Note: the PDK is modified. The flow below ran on IHP SG13G2 with a modified .lib file, in which the cells' delays, pin capacitances and power were randomly rescaled. The results are therefore not those of the original IHP SG13G2. The other PDK files (.lef, .gds, wire RC) are unchanged.

## config.mk

```make
export PLATFORM = ihp-sg13g2
export DESIGN_NAME = atm_keypad_entry_flat
export DESIGN_NICKNAME = d
export VERILOG_FILES = /design/src/rtl/atm_keypad_entry_if.sv /design/src/rtl/atm_keypad_entry.sv /design/src/flat_wrapper.sv
export SDC_FILE = /design/constraint.sdc
export NUM_CORES = 1
export LEC_CHECK = 0
export BUFFER_PORTS_ARGS = -buffer_cell sg13g2_buf_4
export CAP_MARGIN = 0
export CORE_AREA = 25 25 221 127
export DETAILED_ROUTE_END_ITERATION = 6
export DIE_AREA = 0 0 246 152
export GPL_TIMING_DRIVEN = 1
export LIB_FILES = /design/modified/sg13g2_stdcell_typ_1p20V_25C.lib
export PLACE_DENSITY = 0.74
export RECOVER_POWER = 100
export REMOVE_ABC_BUFFERS = 1
export SETUP_SLACK_MARGIN = 0.02
export SLEW_MARGIN = 20
export SYNTH_ARGS = -nofsm -noshare
export SYNTH_HDL_FRONTEND = slang
export SYNTH_SLANG_ARGS = --single-unit
```

## constraint.sdc

```tcl
create_clock -name clk -period 2.6 [get_ports clk]
set_input_delay 0.39 -clock clk [delete_from_list [all_inputs] [get_ports clk]]
set_output_delay 0.39 -clock clk [all_outputs]
set_load 0.005 [all_outputs]
```

## src/rtl/atm_keypad_entry_if.sv

```systemverilog
// ----------------------------------------------------------------------------
// atm_keypad_entry_if
//   Request/response channel between the ATM keypad front end and the
//   account controller.
//
//   Signals
//     req_valid   : request valid (driven by the front end)
//     req_ready   : controller accepts the request this cycle
//     req_pin     : binary PIN 0..9999, stable while req_valid is high
//     req_amount  : binary amount 0..255, stable while req_valid is high
//     rsp_valid   : one-cycle response strobe from the controller
//     rsp_status  : 00 ok, 01 bad PIN, 10 insufficient funds, 11 locked
//     rsp_balance : balance after the transaction
//
//   Modports
//     master : keypad front end (atm_keypad_entry)
//     slave  : account controller
// ----------------------------------------------------------------------------
interface atm_keypad_entry_if;
    logic        req_valid;
    logic        req_ready;
    logic [13:0] req_pin;
    logic [7:0]  req_amount;
    logic        rsp_valid;
    logic [1:0]  rsp_status;
    logic [7:0]  rsp_balance;

    modport master (
        output req_valid, req_pin, req_amount,
        input  req_ready, rsp_valid, rsp_status, rsp_balance
    );

    modport slave (
        input  req_valid, req_pin, req_amount,
        output req_ready, rsp_valid, rsp_status, rsp_balance
    );
endinterface

```

## src/rtl/atm_keypad_entry.sv

```systemverilog
// ----------------------------------------------------------------------------
// atm_keypad_entry
//   Customer-side front end of the ATM transaction path. Collects keypad
//   digits serially, assembles a 4-digit PIN and a 0..255 withdrawal amount,
//   issues one request per session to the account controller and reports the
//   controller's answer.
//
//   Parameters
//     TIMEOUT_CYCLES : inactivity cycles before a session is abandoned (2..65535)
//     MAX_TRIES      : bad-PIN answers tolerated before local lockout (1..3)
//
//   Ports
//     clk, rst_n   : clock (rising edge) and asynchronous active-low reset
//     face         : customer present (level)
//     key_valid    : one-cycle key strobe, key_code valid this cycle
//     key_code     : 0-9 digit, A CLEAR, B ENTER, C CANCEL, D-F ignored
//     ctrl         : request/response channel (master modport)
//     busy         : high whenever the FSM is not IDLE
//     digit_count  : digits held in the field being entered (0..4)
//     txn_ok       : one-cycle pulse on a successful transaction
//     txn_err      : one-cycle pulse on any error, err_code valid with it
//     err_code     : response status, or 00 for an amount-range error
//     balance_out  : balance captured on the last response
//     timeout      : one-cycle pulse on inactivity abort
//
//   Optional feature (compile-time macro ATM_LOCAL_LOCK_EN)
//     Defined   : consecutive bad-PIN answers are counted; reaching MAX_TRIES
//                 parks the FSM in LOCKOUT (err_code 11) until reset.
//     Undefined : bad-PIN answers simply return to IDLE.
// ----------------------------------------------------------------------------
module atm_keypad_entry #(
    parameter int unsigned TIMEOUT_CYCLES = 1000,
    parameter int unsigned MAX_TRIES      = 3
) (
    input  logic                      clk,
    input  logic                      rst_n,
    input  logic                      face,
    input  logic                      key_valid,
    input  logic [3:0]                key_code,
    atm_keypad_entry_if.master        ctrl,
    output logic                      busy,
    output logic [2:0]                digit_count,
    output logic                      txn_ok,
    output logic                      txn_err,
    output logic [1:0]                err_code,
    output logic [7:0]                balance_out,
    output logic                      timeout
);

    if (TIMEOUT_CYCLES < 2 || TIMEOUT_CYCLES > 65535) begin : g_bad_timeout
        $error("atm_keypad_entry: TIMEOUT_CYCLES must be in 2..65535");
    end
    if (MAX_TRIES < 1 || MAX_TRIES > 3) begin : g_bad_max_tries
        $error("atm_keypad_entry: MAX_TRIES must be in 1..3");
    end

`ifdef ATM_LOCAL_LOCK_EN
    typedef enum logic [2:0] {
        IDLE, PIN_ENTRY, AMT_ENTRY, REQ, WAIT_RSP, LOCKOUT
    } state_t;
    localparam logic [1:0] LOCK_LIMIT = 2'(MAX_TRIES);
    logic [1:0] bad_tries;
`else
    typedef enum logic [2:0] {
        IDLE, PIN_ENTRY, AMT_ENTRY, REQ, WAIT_RSP
    } state_t;
`endif

    localparam logic [3:0]  KEY_CLEAR  = 4'hA;
    localparam logic [3:0]  KEY_ENTER  = 4'hB;
    localparam logic [3:0]  KEY_CANCEL = 4'hC;
    localparam logic [15:0] TIMER_LAST = 16'(TIMEOUT_CYCLES - 1);

    state_t      state;
    logic [13:0] pin;
    logic [9:0]  amt;     // 10 bits so a 3-digit entry up to 999 can be range-checked
    logic [15:0] timer;
    logic        is_digit;

    assign is_digit = (key_code <= 4'd9);

    // NOTE: every register here is state, so all updates use non-blocking
    // assignments; blocking ones would make later reads in this block see
    // the new value and the order of statements would change the hardware.
    always_ff @(posedge clk or negedge rst_n) begin
        if (!rst_n) begin
            state           <= IDLE;
            pin             <= '0;
            amt             <= '0;
            timer           <= '0;
            digit_count     <= '0;
            busy            <= 1'b0;
            txn_ok          <= 1'b0;
            txn_err         <= 1'b0;
            err_code        <= '0;
            balance_out     <= '0;
            timeout         <= 1'b0;
            ctrl.req_valid  <= 1'b0;
            ctrl.req_pin    <= '0;
            ctrl.req_amount <= '0;
`ifdef ATM_LOCAL_LOCK_EN
            bad_tries       <= '0;
`endif
        end else begin
            // Pulse outputs default low; a branch below raises them for one cycle.
            txn_ok  <= 1'b0;
            txn_err <= 1'b0;
            timeout <= 1'b0;

            case (state)
                IDLE: begin
                    timer <= '0;
                    if (face) begin
                        state       <= PIN_ENTRY;
                        busy        <= 1'b1;
                        pin         <= '0;
                        amt         <= '0;
                        digit_count <= '0;
                    end
                end

                PIN_ENTRY, AMT_ENTRY: begin
                    if (!face || (key_valid && key_code == KEY_CANCEL)) begin
                        state       <= IDLE;
                        busy        <= 1'b0;
                        digit_count <= '0;
                        timer       <= '0;
                    end else if (key_valid) begin
                        // Any key, even an ignored one, counts as activity.
                        timer <= '0;
                        if (is_digit) begin
                            if (state == PIN_ENTRY && digit_count < 3'd4) begin
                                pin         <= pin * 14'd10 + 14'(key_code);
                                digit_count <= digit_count + 3'd1;
                            end else if (state == AMT_ENTRY && digit_count < 3'd3) begin
                                amt         <= amt * 10'd10 + 10'(key_code);
                                digit_count <= digit_count + 3'd1;
                            end
                        end else if (key_code == KEY_CLEAR) begin
                            digit_count <= '0;
                            if (state == PIN_ENTRY) pin <= '0;
                            else                    amt <= '0;
                        end else if (key_code == KEY_ENTER) begin
                            if (state == PIN_ENTRY) begin
                                if (digit_count == 3'd4) begin
                                    state       <= AMT_ENTRY;
                                    digit_count <= '0;
                                end
                            end else if (digit_count != 3'd0) begin
                                if (amt > 10'd255) begin
                                    // Out-of-range amount: report and let the
                                    // customer retype without losing the PIN.
                                    txn_err     <= 1'b1;
                                    err_code    <= 2'b00;
                                    amt         <= '0;
                                    digit_count <= '0;
                                end else begin
                                    state           <= REQ;
                                    digit_count     <= '0;
                                    ctrl.req_valid  <= 1'b1;
                                    ctrl.req_pin    <= pin;
                                    ctrl.req_amount <= amt[7:0];
                                end
                            end
                        end
                    end else if (timer == TIMER_LAST) begin
                        timeout     <= 1'b1;
                        state       <= IDLE;
                        busy        <= 1'b0;
                        digit_count <= '0;
                        timer       <= '0;
                    end else begin
                        timer <= timer + 16'd1;
                    end
                end

                REQ: begin
                    // Controller latency is unbounded, so no timer here;
                    // keys, face and responses are all ignored.
                    timer <= '0;
                    if (ctrl.req_ready) begin
                        state          <= WAIT_RSP;
                        ctrl.req_valid <= 1'b0;
                    end
                end

                WAIT_RSP: begin
                    if (ctrl.rsp_valid) begin
                        balance_out <= ctrl.rsp_balance;
                        timer       <= '0;
                        state       <= IDLE;
                        busy        <= 1'b0;
                        if (ctrl.rsp_status == 2'b00) begin
                            txn_ok <= 1'b1;
                        end else begin
                            txn_err  <= 1'b1;
                            err_code <= ctrl.rsp_status;
                        end
`ifdef ATM_LOCAL_LOCK_EN
                        if (ctrl.rsp_status == 2'b00) begin
                            bad_tries <= '0;
                        end else if (ctrl.rsp_status == 2'b01) begin
                            bad_tries <= bad_tries + 2'd1;
                            if (bad_tries + 2'd1 == LOCK_LIMIT) begin
                                state    <= LOCKOUT;
                                busy     <= 1'b1;
                                err_code <= 2'b11;
                            end
                        end
`endif
                    end else if (key_valid) begin
                        timer <= '0;
                    end else if (timer == TIMER_LAST) begin
                        timeout <= 1'b1;
                        state   <= IDLE;
                        busy    <= 1'b0;
                        timer   <= '0;
                    end else begin
                        timer <= timer + 16'd1;
                    end
                end

`ifdef ATM_LOCAL_LOCK_EN
                LOCKOUT: begin
                    // Terminal until reset: keys and face have no effect.
                    timer <= '0;
                end
`endif

                default: begin
                    state <= IDLE;
                    busy  <= 1'b0;
                end
            endcase
        end
    end

endmodule

```

## src/flat_wrapper.sv

```systemverilog
// flat-port wrapper written by rule: the top's interface ports become plain ports
module atm_keypad_entry_flat 
#(
    parameter int unsigned TIMEOUT_CYCLES = 1000,
    parameter int unsigned MAX_TRIES      = 3
)
  (clk, rst_n, face, key_valid, key_code, busy, digit_count, txn_ok, txn_err, err_code, balance_out, timeout, ctrl_req_valid, ctrl_req_pin, ctrl_req_amount, ctrl_req_ready, ctrl_rsp_valid, ctrl_rsp_status, ctrl_rsp_balance);
  atm_keypad_entry_if ctrl_i ();
  input  logic clk;
  input  logic rst_n;
  input  logic face;
  input  logic key_valid;
  input  logic [3:0] key_code;
  output logic busy;
  output logic [2:0] digit_count;
  output logic txn_ok;
  output logic txn_err;
  output logic [1:0] err_code;
  output logic [7:0] balance_out;
  output logic timeout;
  output wire logic [$bits(ctrl_i.req_valid)-1:0] ctrl_req_valid;
  output wire logic [$bits(ctrl_i.req_pin)-1:0] ctrl_req_pin;
  output wire logic [$bits(ctrl_i.req_amount)-1:0] ctrl_req_amount;
  input wire logic [$bits(ctrl_i.req_ready)-1:0] ctrl_req_ready;
  input wire logic [$bits(ctrl_i.rsp_valid)-1:0] ctrl_rsp_valid;
  input wire logic [$bits(ctrl_i.rsp_status)-1:0] ctrl_rsp_status;
  input wire logic [$bits(ctrl_i.rsp_balance)-1:0] ctrl_rsp_balance;
  assign ctrl_req_valid = ctrl_i.req_valid;
  assign ctrl_req_pin = ctrl_i.req_pin;
  assign ctrl_req_amount = ctrl_i.req_amount;
  assign ctrl_i.req_ready = ctrl_req_ready;
  assign ctrl_i.rsp_valid = ctrl_rsp_valid;
  assign ctrl_i.rsp_status = ctrl_rsp_status;
  assign ctrl_i.rsp_balance = ctrl_rsp_balance;
  atm_keypad_entry #(.TIMEOUT_CYCLES(TIMEOUT_CYCLES), .MAX_TRIES(MAX_TRIES)) u_core (.clk(clk), .rst_n(rst_n), .face(face), .key_valid(key_valid), .key_code(key_code), .ctrl(ctrl_i), .busy(busy), .digit_count(digit_count), .txn_ok(txn_ok), .txn_err(txn_err), .err_code(err_code), .balance_out(balance_out), .timeout(timeout));
endmodule
```

## ihp-sg13g2_excerpts/config.mk

```make
# Some lines of ihp-sg13g2/config.mk
# A value set with ?= is a default, which the design's own settings replace.
export DONT_USE_CELLS += \
sg13g2_lgcp_1 \
sg13g2_sighold \
sg13g2_slgcp_1 \
sg13g2_dfrbp_2
export IO_PLACER_V ?= Metal2
export IO_PLACER_H ?= Metal3
export CORE_MARGIN ?= 17.5
export PLACE_DENSITY ?= 0.65
export MIN_ROUTING_LAYER    ?= Metal2
export MAX_ROUTING_LAYER    ?= Metal5
```

## ihp-sg13g2_excerpts/tech.lef

```lef
# Some lines of ihp-sg13g2/lef/sg13g2_tech.lef
LAYER Metal2
  TYPE ROUTING ;
  DIRECTION VERTICAL ;
  PITCH 0.48 ;
  WIDTH 0.20 ;
END Metal2
LAYER Metal3
  TYPE ROUTING ;
  DIRECTION HORIZONTAL ;
  PITCH 0.42 ;
  WIDTH 0.20 ;
END Metal3
LAYER Metal4
  TYPE ROUTING ;
  DIRECTION VERTICAL ;
  PITCH 0.48 ;
  WIDTH 0.20 ;
END Metal4
LAYER Metal5
  TYPE ROUTING ;
  DIRECTION HORIZONTAL ;
  PITCH 0.42 ;
  WIDTH 0.20 ;
END Metal5
# Some lines of ihp-sg13g2/lef/sg13g2_stdcell.lef
SITE CoreSite
  CLASS CORE ;
  SIZE 0.48 BY 3.78 ;
END CoreSite
```

## ihp-sg13g2_excerpts/setRC.tcl

```tcl
# Some lines of ihp-sg13g2/setRC.tcl
# kohm/um and pF/um, for estimates until the routed wires are extracted.
set_layer_rc -layer Metal2 -resistance 2.53519E-03 -capacitance 1.69121E-04
set_layer_rc -layer Metal3 -resistance 1.54329E-03 -capacitance 1.82832E-04
set_layer_rc -layer Metal4 -resistance 6.31424E-04 -capacitance 1.66454E-04
set_layer_rc -layer Metal5 -resistance 6.84051E-04 -capacitance 8.57431E-05
set_wire_rc -signal -resistance 2.07259E-03 -capacitance 1.73072E-04
set_wire_rc -clock -resistance 2.48603E-03 -capacitance 1.44812E-04
```

## ihp-sg13g2_excerpts/modified/cells.lib

```liberty
/* modified .lib: these are not the original PDK's values */
/* An excerpt, not the whole library; the values are the modified ones that the flow read. It holds,
   for a selection of cell families, the type with the most instances after synthesis (run 1). It
   also covers part of the worst setup path after layout (run 1). Some of that path's arcs have
   their delay table, with only the index points near the path's slews and loads. Where several
   tables fit an arc's edges, the slowest sets its delay; tables that set no delay on this path are
   left out. Further tables are examples, with their first few index points only. Everything else is
   left out. */
/* /design/modified/sg13g2_stdcell_typ_1p20V_25C.lib (modified) */
library (sg13g2_stdcell_typ_1p20V_25C) {
  delay_model : table_lookup;
  capacitive_load_unit (1,pf);
  leakage_power_unit : "1pW";
  time_unit : "1ns";
  voltage_unit : "1V";
  nom_voltage : 1.2;
  power_lut_template (POWER_7x7ds1) {
    variable_1 : input_transition_time;
    variable_2 : total_output_net_capacitance;
  }
  lu_table_template (TIMING_DELAY_7x7ds1) {
    variable_1 : input_net_transition;
    variable_2 : total_output_net_capacitance;
  }
  power_lut_template (passive_POWER_7x1ds1) {
    variable_1 : input_transition_time;
  }
  cell (sg13g2_a21oi_1) {
    area : 9.072;
    cell_leakage_power : 179.729;
    pin (Y) {
      direction : "output";
      function : "!((A1*A2)+B1)";
      timing () {
        related_pin : "B1";
        timing_sense : negative_unate;
        timing_type : combinational;
        when : "(A1 * !A2)";
        cell_rise (TIMING_DELAY_7x7ds1) {
          index_1 ("0.0966, 0.174, 0.3294");
          index_2 ("0.001, 0.0234, 0.039");
          values ( \
            "0.0836248, 0.249349, 0.355616", \
            "0.103033, 0.288666, 0.39604", \
            "0.129216, 0.358879, 0.476298" \
          );
        }
      }
    }
    pin (A1) {
      direction : "input";
      capacitance : 0.00400851;
    }
    pin (A2) {
      direction : "input";
      capacitance : 0.00405582;
    }
    pin (B1) {
      direction : "input";
      capacitance : 0.00382813;
    }
  }
  cell (sg13g2_and2_1) {
    area : 9.072;
    cell_leakage_power : 180.269;
    pin (X) {
      direction : "output";
      function : "(A*B)";
      timing () {
        related_pin : "A";
        timing_sense : positive_unate;
        timing_type : combinational;
        cell_rise (TIMING_DELAY_7x7ds1) {
          index_1 ("0.0186, 0.0966, 0.174");
          index_2 ("0.001, 0.0234, 0.039");
          values ( \
            "0.0888387, 0.18101, 0.239572", \
            "0.131973, 0.225448, 0.283908", \
            "0.160279, 0.254861, 0.313624" \
          );
        }
      }
    }
    pin (A) {
      direction : "input";
      capacitance : 0.00236458;
    }
    pin (B) {
      direction : "input";
      capacitance : 0.00235859;
    }
  }
  cell (sg13g2_buf_1) {
    area : 7.2576;
    cell_leakage_power : 306.681;
    pin (X) {
      direction : "output";
      function : "A";
      timing () {
        related_pin : "A";
        timing_sense : positive_unate;
        timing_type : combinational;
        cell_fall (TIMING_DELAY_7x7ds1) {
          index_1 ("0.0186, 0.0966, 0.174, 0.3294, 0.6408");
          index_2 ("0.001, 0.0234");
          values ( \
            "0.0706157, 0.144574", \
            "0.114545, 0.190462", \
            "0.141264, 0.219042", \
            "0.177852, 0.260749", \
            "0.226018, 0.317944" \
          );
        }
      }
    }
    pin (A) {
      direction : "input";
      capacitance : 0.00291977;
    }
  }
  cell (sg13g2_dfrbpq_1) {
    area : 48.9888;
    cell_leakage_power : 1409.02;
    pin (Q) {
      direction : "output";
      function : "IQ";
    }
    pin (CLK) {
      direction : "input";
      capacitance : 0.00332362;
      internal_power () {
        rise_power (passive_POWER_7x1ds1) {
          index_1 ("0.0186, 0.0966, 0.174");
          values ( \
            "0.00950025, 0.00916803, 0.00919073" \
          );
        }
      }
    }
    pin (D) {
      direction : "input";
      capacitance : 0.00170354;
    }
    pin (RESET_B) {
      direction : "input";
      capacitance : 0.00610399;
    }
    ff (IQ,IQN) {
      clear : "RESET_B'";
      clocked_on : "CLK";
      next_state : "D";
    }
  }
  cell (sg13g2_dfrbpq_2) {
    area : 50.8032;
    pin (Q) {
      direction : "output";
      function : "IQ";
      timing () {
        related_pin : "CLK";
        timing_sense : non_unate;
        timing_type : rising_edge;
        cell_rise (TIMING_DELAY_7x7ds1) {
          index_1 ("0.0186, 0.0966");
          index_2 ("0.001, 0.0468, 0.078");
          values ( \
            "0.182552, 0.260777, 0.308256", \
            "0.223481, 0.301696, 0.349139" \
          );
        }
      }
    }
    pin (CLK) {
      direction : "input";
      capacitance : 0.00333487;
    }
    pin (D) {
      direction : "input";
      capacitance : 0.00170794;
    }
    pin (RESET_B) {
      direction : "input";
      capacitance : 0.00615686;
    }
    ff (IQ,IQN) {
      clear : "RESET_B'";
      clocked_on : "CLK";
      next_state : "D";
    }
  }
  cell (sg13g2_inv_1) {
    area : 5.4432;
    cell_leakage_power : 101.435;
    pin (Y) {
      direction : "output";
      function : "!(A)";
      timing () {
        related_pin : "A";
        timing_sense : negative_unate;
        timing_type : combinational;
        cell_rise (TIMING_DELAY_7x7ds1) {
          index_1 ("0.0186, 0.0966, 0.174");
          index_2 ("0.001, 0.0234, 0.039");
          values ( \
            "0.0226212, 0.0933866, 0.140951", \
            "0.0438167, 0.140117, 0.189576", \
            "0.0544052, 0.177133, 0.232361" \
          );
        }
      }
    }
    pin (A) {
      direction : "input";
      capacitance : 0.00272408;
    }
  }
  cell (sg13g2_mux2_1) {
    area : 18.144;
    cell_leakage_power : 640.481;
    pin (X) {
      direction : "output";
      function : "(!S*A0)+(S*A1)";
      timing () {
        related_pin : "A0";
        timing_sense : positive_unate;
        timing_type : combinational;
        cell_rise (TIMING_DELAY_7x7ds1) {
          index_1 ("0.0186, 0.0966");
          index_2 ("0.001, 0.0234");
          values ( \
            "0.116644, 0.220909", \
            "0.169077, 0.273834" \
          );
        }
      }
    }
    pin (A0) {
      direction : "input";
      capacitance : 0.0035313;
    }
    pin (A1) {
      direction : "input";
      capacitance : 0.00366345;
    }
    pin (S) {
      direction : "input";
      capacitance : 0.00641389;
    }
  }
  cell (sg13g2_nand2_1) {
    area : 7.2576;
    cell_leakage_power : 223.425;
    pin (Y) {
      direction : "output";
      function : "!(A*B)";
    }
    pin (A) {
      direction : "input";
      capacitance : 0.0032611;
    }
    pin (B) {
      direction : "input";
      capacitance : 0.00336528;
    }
  }
  cell (sg13g2_nand2b_1) {
    area : 9.072;
    pin (Y) {
      direction : "output";
      function : "!(!A_N*B)";
      timing () {
        related_pin : "B";
        timing_sense : negative_unate;
        timing_type : combinational;
        cell_fall (TIMING_DELAY_7x7ds1) {
          index_1 ("0.0966, 0.174, 0.3294");
          index_2 ("0.001, 0.0234");
          values ( \
            "0.118056, 0.324174", \
            "0.145572, 0.383744", \
            "0.181434, 0.482056" \
          );
        }
      }
    }
    pin (A_N) {
      direction : "input";
      capacitance : 0.00253366;
    }
    pin (B) {
      direction : "input";
      capacitance : 0.00341867;
    }
  }
  cell (sg13g2_nor2_1) {
    area : 7.2576;
    cell_leakage_power : 135.995;
    pin (Y) {
      direction : "output";
      function : "!(A+B)";
      timing () {
        related_pin : "A";
        timing_sense : negative_unate;
        timing_type : combinational;
        cell_rise (TIMING_DELAY_7x7ds1) {
          index_1 ("0.0186, 0.0966");
          index_2 ("0.001, 0.0234, 0.039");
          values ( \
            "0.0453037, 0.18675, 0.283712", \
            "0.0708594, 0.220363, 0.317651" \
          );
        }
      }
    }
    pin (A) {
      direction : "input";
      capacitance : 0.00352719;
    }
    pin (B) {
      direction : "input";
      capacitance : 0.00338611;
    }
  }
  cell (sg13g2_o21ai_1) {
    area : 9.072;
    cell_leakage_power : 284.94;
    pin (Y) {
      direction : "output";
      function : "!((A1+A2)*B1)";
      timing () {
        related_pin : "A2";
        timing_sense : negative_unate;
        timing_type : combinational;
        cell_rise (TIMING_DELAY_7x7ds1) {
          index_1 ("0.0966, 0.174, 0.3294");
          index_2 ("0.001, 0.0234");
          values ( \
            "0.141515, 0.405707", \
            "0.174753, 0.46174", \
            "0.222705, 0.565902" \
          );
        }
      }
      timing () {
        related_pin : "B1";
        timing_sense : negative_unate;
        timing_type : combinational;
        when : "(!A1 * A2)";
        cell_rise (TIMING_DELAY_7x7ds1) {
          index_1 ("0.0186, 0.0966");
          index_2 ("0.001, 0.0234, 0.039");
          values ( \
            "0.0422002, 0.167219, 0.251403", \
            "0.0804871, 0.237082, 0.323096" \
          );
        }
      }
      internal_power () {
        related_pin : "B1";
        rise_power (POWER_7x7ds1) {
          index_1 ("0.0186, 0.0966");
          index_2 ("0.001, 0.0234");
          values ( \
            "0.0017434, 0.00227209", \
            "0.00158552, 0.00202911" \
          );
        }
      }
    }
    pin (A1) {
      direction : "input";
      capacitance : 0.00428187;
    }
    pin (A2) {
      direction : "input";
      capacitance : 0.00424256;
    }
    pin (B1) {
      direction : "input";
      capacitance : 0.00407623;
    }
  }
  cell (sg13g2_or2_1) {
    area : 9.072;
    cell_leakage_power : 158.555;
    pin (X) {
      direction : "output";
      function : "(A+B)";
    }
    pin (A) {
      direction : "input";
      capacitance : 0.00271563;
    }
    pin (B) {
      direction : "input";
      capacitance : 0.00252683;
    }
  }
  cell (sg13g2_or4_1) {
    area : 14.5152;
    pin (X) {
      direction : "output";
      function : "(A+B+C+D)";
      timing () {
        related_pin : "B";
        timing_sense : positive_unate;
        timing_type : combinational;
        cell_rise (TIMING_DELAY_7x7ds1) {
          index_1 ("0.174, 0.3294");
          index_2 ("0.001, 0.0234");
          values ( \
            "0.178763, 0.270216", \
            "0.232771, 0.327651" \
          );
        }
      }
    }
    pin (A) {
      direction : "input";
      capacitance : 0.00284664;
    }
    pin (B) {
      direction : "input";
      capacitance : 0.00274687;
    }
    pin (C) {
      direction : "input";
      capacitance : 0.00271083;
    }
    pin (D) {
      direction : "input";
      capacitance : 0.00262052;
    }
  }
  cell (sg13g2_xnor2_1) {
    area : 14.5152;
    cell_leakage_power : 459.65;
    pin (Y) {
      direction : "output";
      function : "!(A^B)";
      timing () {
        related_pin : "A";
        timing_sense : non_unate;
        timing_type : combinational;
        cell_rise (TIMING_DELAY_7x7ds1) {
          index_1 ("0.0186, 0.0966, 0.174");
          index_2 ("0.001, 0.0234, 0.039");
          values ( \
            "0.0799623, 0.27403, 0.40623", \
            "0.120449, 0.321317, 0.454052", \
            "0.145599, 0.362159, 0.496041" \
          );
        }
      }
      internal_power () {
        related_pin : "B";
        rise_power (POWER_7x7ds1) {
          index_1 ("0.0186, 0.0966, 0.174");
          index_2 ("0.001, 0.0234");
          values ( \
            "0.00684101, 0.00681258", \
            "0.00655102, 0.0066866", \
            "0.00655582, 0.00669859" \
          );
        }
      }
    }
    pin (A) {
      direction : "input";
      capacitance : 0.00500339;
    }
    pin (B) {
      direction : "input";
      capacitance : 0.0045286;
    }
  }
}
```

The following results are with the modified .lib, not the original.
Use of the excerpt's cells after synthesis (run 1).
Instances and area: o21ai_1 (number 91, area 825.6 µm²); dfrbpq_1 (number 83, area 4066.1 µm²); nand2_1 (number 69, area 500.8 µm²); nor2_1 (number 60, area 435.5 µm²); a21oi_1 (number 49, area 444.5 µm²); buf_1 (number 48, area 348.4 µm²); xnor2_1 (number 42, area 609.6 µm²); inv_1 (number 28, area 152.4 µm²); mux2_1 (number 27, area 489.9 µm²); nand2b_1 (number 27, area 244.9 µm²); and2_1 (number 13, area 117.9 µm²); or2_1 (number 13, area 117.9 µm²); or4_1 (number 1, area 14.5 µm²); types not in the excerpt (18) (number 159, area 1826.6 µm²); total (number 710, area 10194.7 µm²).

Worst setup path after layout (run 1), arc by arc. Loads are pin plus wire capacitance. Wire resistance can move a delay away from a plain table lookup.

Path kind: reg-to-reg. Launch clock arrival: 0.4649 ns.

Arcs: dfrbpq_2 (pins CLK -> Q, transitions rise -> rise, wire delay to the input 0.0000 ns, slew at the input 0.0473 ns, load 0.0425 pF, arc delay 0.2679 ns); buf_2 (pins A -> X, transitions rise -> rise, wire delay to the input 0.0003 ns, slew at the input 0.1047 ns, load 0.0310 pF, arc delay 0.1912 ns); nand3_1 (pins A -> Y, transitions rise -> fall, wire delay to the input 0.0003 ns, slew at the input 0.0988 ns, load 0.0169 pF, arc delay 0.3382 ns); buf_1 (pins A -> X, transitions fall -> fall, wire delay to the input 0.0000 ns, slew at the input 0.3399 ns, load 0.0039 pF, arc delay 0.1902 ns); buf_1 (pins A -> X, transitions fall -> fall, wire delay to the input 0.0000 ns, slew at the input 0.0452 ns, load 0.0123 pF, arc delay 0.1231 ns); o21ai_1 (pins B1 -> Y, transitions fall -> rise, wire delay to the input 0.0002 ns, slew at the input 0.0630 ns, load 0.0085 pF, arc delay 0.1118 ns); a22oi_1 (pins B2 -> Y, transitions rise -> fall, wire delay to the input 0.0001 ns, slew at the input 0.2064 ns, load 0.0084 pF, arc delay 0.1459 ns); a21oi_1 (pins B1 -> Y, transitions fall -> rise, wire delay to the input 0.0000 ns, slew at the input 0.1218 ns, load 0.0159 pF, arc delay 0.2042 ns); or4_1 (pins B -> X, transitions rise -> rise, wire delay to the input 0.0003 ns, slew at the input 0.1902 ns, load 0.0043 pF, arc delay 0.1978 ns); nand3_1 (pins B -> Y, transitions rise -> fall, wire delay to the input 0.0000 ns, slew at the input 0.0479 ns, load 0.0121 pF, arc delay 0.2544 ns); buf_1 (pins A -> X, transitions fall -> fall, wire delay to the input 0.0001 ns, slew at the input 0.2648 ns, load 0.0097 pF, arc delay 0.1939 ns); nand3_1 (pins C -> Y, transitions fall -> rise, wire delay to the input 0.0001 ns, slew at the input 0.0608 ns, load 0.0072 pF, arc delay 0.1307 ns); nand2b_1 (pins B -> Y, transitions rise -> fall, wire delay to the input 0.0001 ns, slew at the input 0.1108 ns, load 0.0061 pF, arc delay 0.1714 ns); o21ai_1 (pins A2 -> Y, transitions fall -> rise, wire delay to the input 0.0000 ns, slew at the input 0.1087 ns, load 0.0034 pF, arc delay 0.1756 ns).

Arrival: 3.1629 ns. Data required time: 2.9058 ns. Path slack: -0.2571 ns.

The following results are with the modified .lib, not the original.
==> results of run 1 <==
cells by family (layout without fill, tap and decap cells):
| logic type | after synthesis | count (layout) | synth area share, % |
|---|---|---|---|
| DFF | 83 | 83 | 39.9 |
| and+or+nand+nor | 273 | 273 | 22.9 |
| AOI/OAI and AO/OA | 184 | 184 | 17.8 |
| xor gates and xnor gates | 59 | 59 | 8.40 |
| muxes | 27 | 27 | 4.81 |
| buffers and inverters | 84 | 269 | 6.14 |
synthesized netlist by cell type:
| cell type | count |
|---|---|
| o21ai_1 | 91 |
| dfrbpq_1 | 83 |
| nand2_1 | 69 |
| nor2_1 | 60 |
| a21oi_1 | 49 |
| buf_1 | 48 |
| xnor2_1 | 42 |
| inv_1 | 28 |
| mux2_1 | 27 |
| nand2b_1 | 27 |
| a21o_1 | 26 |
| nand3_1 | 24 |
| nor3_1 | 23 |
| xor2_1 | 17 |
| nor2b_1 | 16 |
| and2_1 | 13 |
| or2_1 | 13 |
| a22oi_1 | 12 |
| and3_1 | 7 |
| a221oi_1 | 6 |
| nand4_1 | 6 |
| buf_2 | 5 |
| nand3b_1 | 4 |
| nor4_1 | 4 |
| or3_1 | 4 |
| and4_1 | 1 |
| buf_16 | 1 |
| buf_8 | 1 |
| inv_4 | 1 |
| nor4_2 | 1 |
| or4_1 | 1 |
power by group through the flow:
stage | clock [uW] | combinational (uW) | sequential [uW]
finish | 1590 | 2240 | 1980
global route | 1660 | 2430 | 2010
CTS | 1610 | 2220 | 1990
detailed placement | 0 | 2180 | 2010
global placement | 0 | 2080 | 1990
floorplan | 0 | 1240 | 2080
layer usage:
layer   part of all wire [%]  global-route usage, %
Metal5                  0.12                      0
Metal2                    49                   18.8
Metal4                   3.3                 0.0114
Metal3                    47                   14.0
critical path, delay by kind of cell, from the launching register on:
family	cells	cell delay (ns)
buffers and inverters	4	0.69
AND/OR/NAND/NOR	5	1.09
flip-flops	1	0.27
AO/OA/AOI/OAI	4	0.64
state kept, by name, summed over array words and instances, names as in the netlist:
name	count
u_core.timer	16
u_core.ctrl.req_pin	14
u_core.pin	14
u_core.amt	10
u_core.balance_out	8
u_core.ctrl.req_amount	8
u_core.digit_count	3
u_core.state	3
u_core.err_code	2
u_core.busy	1
u_core.ctrl.req_valid	1
u_core.timeout	1
u_core.txn_err	1
u_core.txn_ok	1
how the worst max path moves through the flow:
| stage | start | to | slack (ns) | depth (start not counted) |
|---|---|---|---|---|
| final | u_core.pin[4] | u_core.pin[12] | -0.26 | 13 |
| after global routing | u_core.pin[4] | u_core.pin[12] | -0.40 | 12 |
| after CTS | u_core.pin[4] | u_core.pin[12] | -0.23 | 12 |
| after detailed placement | key_code[2] | u_core.ctrl.req_pin[4] | -0.30 | 10 |
| after global placement | u_core.pin[4] | u_core.pin[13] | -0.06 | 11 |
| after floorplan | key_code[3] | u_core.ctrl.req_amount[3] | -1.49 | 6 |
timing repair:
action                     CTS  global route
hold buffers                 0             0
pin swaps                   10             8
setup endpoints to repair    3            28
resized for setup            8             8
setup buffers                6             4
final cells by class:
class                      count  area, um2
clock buffer                  30        867
fill                         934       6590
inverter                      29        163
multi-input combinational    543       5500
sequential                    83       4080
timing repair buffer         210       2000
through the flow:
step | cells | util (%) | hold slack [ns]
after floorplan | 655 | - | 0.327
after global placement | 855 | 60.8 | 0.342
after detailed placement | 855 | 60.8 | 0.355
after CTS | 891 | 65.6 | 0.144
after global routing | 895 | 65.7 | 0.152
final | 895 | 65.7 | 0.185
==> results.tsv, run 1 <==
stage	metric	value	unit
critical_path	reg2reg setup slack	-0.26	ns
global_route	GRT Total Usage	8.08	%
critical_path	Worst EP arrival	3.16	ns
routing	routed length on Metal4	750	um
floorplan	Initial Util	53.1	%
critical_path	worst r2r src	u_core.pin[4]	
critical_path	Crit Path Class	reg -> reg	
critical_path	CP endpoint kind	register	
floorplan	I/O pin count	60	
power	Max IR drop VDD	23.9	mV
power	power per cell area	461	nW/um2
finish	Synth-to-Final Area Change	23.7	%
routing	initial DRC count	465	
power	NetSw	2020	uW
global_route	initial antenna violation count	0	
timing	setup ws final	-0.257	ns
floorplan	Core Box Area	19200	um2
routing	drt via density	6.25	
placement	port bufs	59	
critical_path	FF-to-FF path depth	13	
power	overall power	5810	uW
timing	Setup TNS	-1.55	ns
outcome	failing checks	fanout limit, setup timing	
floorplan	row count	26	
global_route	gr ovfl total	0	
critical_path	WP data required	2.91	ns
clocking	CTS max path bufs	2	
floorplan	Tap Cells	0	
routing	1st-pass router iterations	5	
routing	Routed WL per cell	25.8	um
power	clock share of power	27.3	%
global_route	largest net degree at the start of global routing	17	
timing	Tcrit/Tclk final	110	%
synth	library cells used by synthesis	31	
power	combinational share of power	38.6	%
placement	placed cell areas	11700	um2
floorplan	Die Height	152	um
synth	post-synthesis cell type with the largest combined area	dfrbpq_1	
synth	synthesized area	10200	um2
finish	Final nets	904	
clocking	Clk pin slew, worst setup/hold paths	0.05	ns
placement	DP HPWL	18400	um
critical_path	Critical Path Source Type	register	
floorplan	die width	246	um
hold_path	hold path startpoint	ctrl_rsp_status[1]	
clocking	Num CTS Buffers	17	
synth	synth top area cells	dfrbpq_1, o21ai_1, xnor2_1, nand2_1, mux2_1	
timing	Final Hold Fails	0	
timing	Max Slew Vio Count	0	
outcome	status	finished with violations	
placement	placer congestion estimate	0.489	
timing	max-fanout violation count	1	
critical_path	crit path cell chain	buf_2, nand3_1, buf_1, buf_1, o21ai_1, a22oi_1, a21oi_1, or4_1, nand3_1, buf_1, nand3_1, nand2b_1, o21ai_1	
timing	Rel. slew slack	81.9	%
clocking	CTS tree	done	
power	Leak	1.23	uW
floorplan	die area	37400	um2
critical_path	Crit-path slowest cell	nand3_1	
finish	most frequent cells in the layout	buf_1, o21ai_1, dfrbpq_1, nand2_1, nor2_1	
hold_path	hold path endpoint	u_core.txn_ok	
timing	fmax	350	MHz
global_route	first-pass GRT wire length	36200	um
routing	routed wire length	23100	um
synth	synthesized netlist cell count	710	
power	switching share of power	34.7	%
hold_path	worst hold path type	in -> reg	
critical_path	reg2reg end	u_core.pin[12]	
power	share of power burned in registers	34.1	%
placement	pre-CTS setup slack	-0.304	ns
routing	Metal3 wire length	10900	um
routing	# DRC	0	
timing	Tmin final	2.86	ns
timing	Worst-Margin Slew	0.454	ns
clocking	Clock Latency Late Sink	0.47	ns
synth	sequential fraction of the synthesis area	39.9	%
clocking	CTS Root Cell	buf_8	
clocking	clock sinks	83	
finish	ANT cells	0	
routing	vias post-DR	5597	
synth	Mapped Avg Cell Area	14.4	um2
critical_path	slowest stage delay, CP	0.34	ns
global_route	number of global-route vias before repair	5640	
timing	RSZ-0062 raised after global routing	yes	
routing	DRT Metal2 WL	11400	um
flow_run	Max Cap Violations	0	
synth	Seq cells post-synth	83	
synth	Synth top area share	39.9	%
power	Pint	3790	uW
synth	Synth Warn #	1	
hold_path	hold path depth	3	
routing	antenna viol nets, final	0	
timing	Final setup viols	22	
critical_path	Crit Path Max Fanout	7	
clocking	CTS H-tree lvls	4	
finish	fraction of layout cells with a size suffix above 1	8.04	%
timing	Worst Skew	0.00738	ns
finish	Final Instance Area	12600	um2
finish	commonest non-fill, non-tap cell in the layout	buf_1	
Note: power is estimated with default switching activity, not from simulation.
==> run 2: changes to the inputs <==
PLACE_DENSITY = not set   (was 0.74)
PLACE_DENSITY_LB_ADDON = 0.25   (was not set)
The following results are with the modified .lib, not the original.
==> results.tsv, run 2 (synthesis results as in run 1) <==
stage	metric	value	unit
clocking	Num CTS Buffers	17	
global_route	gr ovfl total	0	
placement	pre-CTS setup slack	-0.228	ns
outcome	status	finished with violations	
floorplan	die width	246	um
global_route	GRT Total Usage	8.11	%
clocking	Clk pin slew, worst setup/hold paths	0.05	ns
routing	initial DRC count	299	
clocking	CTS H-tree lvls	4	
timing	Tmin final	2.65	ns
finish	Final nets	894	
finish	biggest regs	u_core.timer x16, u_core.ctrl.req_pin x14, u_core.pin x14	
floorplan	row count	26	
timing	Final setup viols	2	
flow_run	Max Cap Violations	0	
power	overall power	5790	uW
timing	Setup TNS	-0.0866	ns
finish	Biggest register	u_core.timer	
critical_path	Crit Path Class	reg -> reg	
power	Leak	1.23	uW
clocking	CTS tree	done	
timing	WHS	0.193	ns
finish	area of the multi-input gates	5520	um2
floorplan	I/O pin count	60	
clocking	CTS max path bufs	2	
clocking	CTS Root Cell	buf_8	
finish	Largest register FFs	16	
critical_path	Bufs and invs on worst path	3	
floorplan	die area	37400	um2
power	Max IR drop VDD	11.0	mV
timing	Worst-Margin Slew	0.428	ns
finish	most frequent cells in the layout	buf_1, o21ai_1, dfrbpq_1, nand2_1, nor2_1	
timing	Tcrit/Tclk final	102	%
floorplan	Core Box Area	19200	um2
routing	vias post-DR	5511	
placement	DP HPWL	18100	um
finish	Final Instance Area	12600	um2
placement	port bufs	59	
timing	max-fanout violation count	1	
critical_path	CP endpoint kind	register	
global_route	largest net degree at the start of global routing	17	
placement	placer congestion estimate	0.490	
clocking	Clock Latency Late Sink	0.47	ns
finish	Synth-to-Final Area Change	23.2	%
global_route	number of global-route vias before repair	5778	
timing	fmax	378	MHz
critical_path	CP top delay family	compound AO/OA/AOI/OAI gates	
critical_path	WP data required	2.91	ns
routing	drt via density	6.23	
critical_path	slowest stage delay, CP	0.31	ns
finish	count of filler cells inserted in the layout	938	
finish	fraction of layout cells with a size suffix above 1	8.59	%
floorplan	Initial Util	53.1	%
critical_path	Critical Path Source Type	register	
placement	placed cell areas	11600	um2
clocking	clock sinks	83	
hold_path	worst hold path type	in -> reg	
timing	Final Hold Fails	0	
floorplan	Tap Cells	0	
finish	commonest non-fill, non-tap cell in the layout	buf_1	
timing	RSZ-0062 raised after global routing	yes	
global_route	first-pass GRT wire length	36400	um
timing	Worst Skew	0.0113	ns
floorplan	Die Height	152	um
timing	Max Slew Vio Count	0	
routing	antenna viol nets, final	0	
routing	Routed WL per cell	25.8	um
critical_path	crit path cell chain	buf_2, buf_1, o21ai_1, a221oi_1, and2_1, o21ai_1, nand3_1, buf_1, nand3_1, xnor2_1, o21ai_1	
timing	Rel. slew slack	82.9	%
critical_path	Crit-path slowest cell	a221oi_1	
routing	# DRC	0	
finish	ANT cells	0	
power	power per cell area	461	nW/um2
global_route	initial antenna violation count	0	
routing	routed wire length	22900	um
timing	setup ws final	-0.0467	ns
critical_path	Top cell by count, worst path	o21ai_1	
finish	Register Area	4080	um2
critical_path	Worst EP arrival	2.95	ns
critical_path	Crit Path Max Fanout	7	
routing	1st-pass router iterations	5	
outcome	failing checks	fanout limit, setup timing	
run 2: cell count changes in the layout (fill, tap and decap cells not counted), sizes merged:
cell | previous run | this run
buf | 201 | 191
run 2: per-layer routing:
layer | up-vias | GRT usage, % | wire, um
Metal5 | - | 0 | 42
Metal1 | 2819 | - | -
Metal2 | 2534 | 17.7 | 10900
Metal4 | 6 | 0 | 518
Metal3 | 152 | 15.0 | 11500
run 2: area by class of cell:
cell class              count  share of cell area, %
clock buffers              30                   6.90
inverters                  29                   1.30
multi-input cells         543                   44.0
flip-flops and latches     83                   32.5
repair buffers            200                   15.4
run 2: power by group:
group          switching [uW]  internal, uW  total, uW
registers                 199          1790       1990
clock network             528          1070       1600
logic                    1280           927       2200
run 2: per-stage QoR:
stage               utilization [%]  instances
floorplan                         -        655
global placement               60.4        844
detailed placement             60.4        844
CTS                            65.4        881
global route                   65.4        885
finish                         65.4        885
run 2: timing repair:
item,CTS,global route
setup buffers,7,4
hold buffers,0,0
pin swaps,11,5
gates resized for setup,8,12
endpoints found under the setup margin,3,10
run 2: worst paths after layout:
| path | startpoint | endpoint | slack (ns) | cells after the start |
|---|---|---|---|---|
| max in group asynchronous | rst_n | u_core.timer[10] | 1.38 | 3 |
| worst max-delay path | u_core.pin[7] | u_core.pin[13] | -0.05 | 11 |
| worst min register to register | u_core.ctrl.req_valid | u_core.ctrl.req_valid | 0.35 | 2 |
| min in group asynchronous | rst_n | u_core.digit_count[0] | 0.40 | 1 |
| worst min-delay path | ctrl_rsp_balance[2] | u_core.balance_out[2] | 0.19 | 2 |
| worst max register to register | u_core.pin[7] | u_core.pin[13] | -0.05 | 11 |
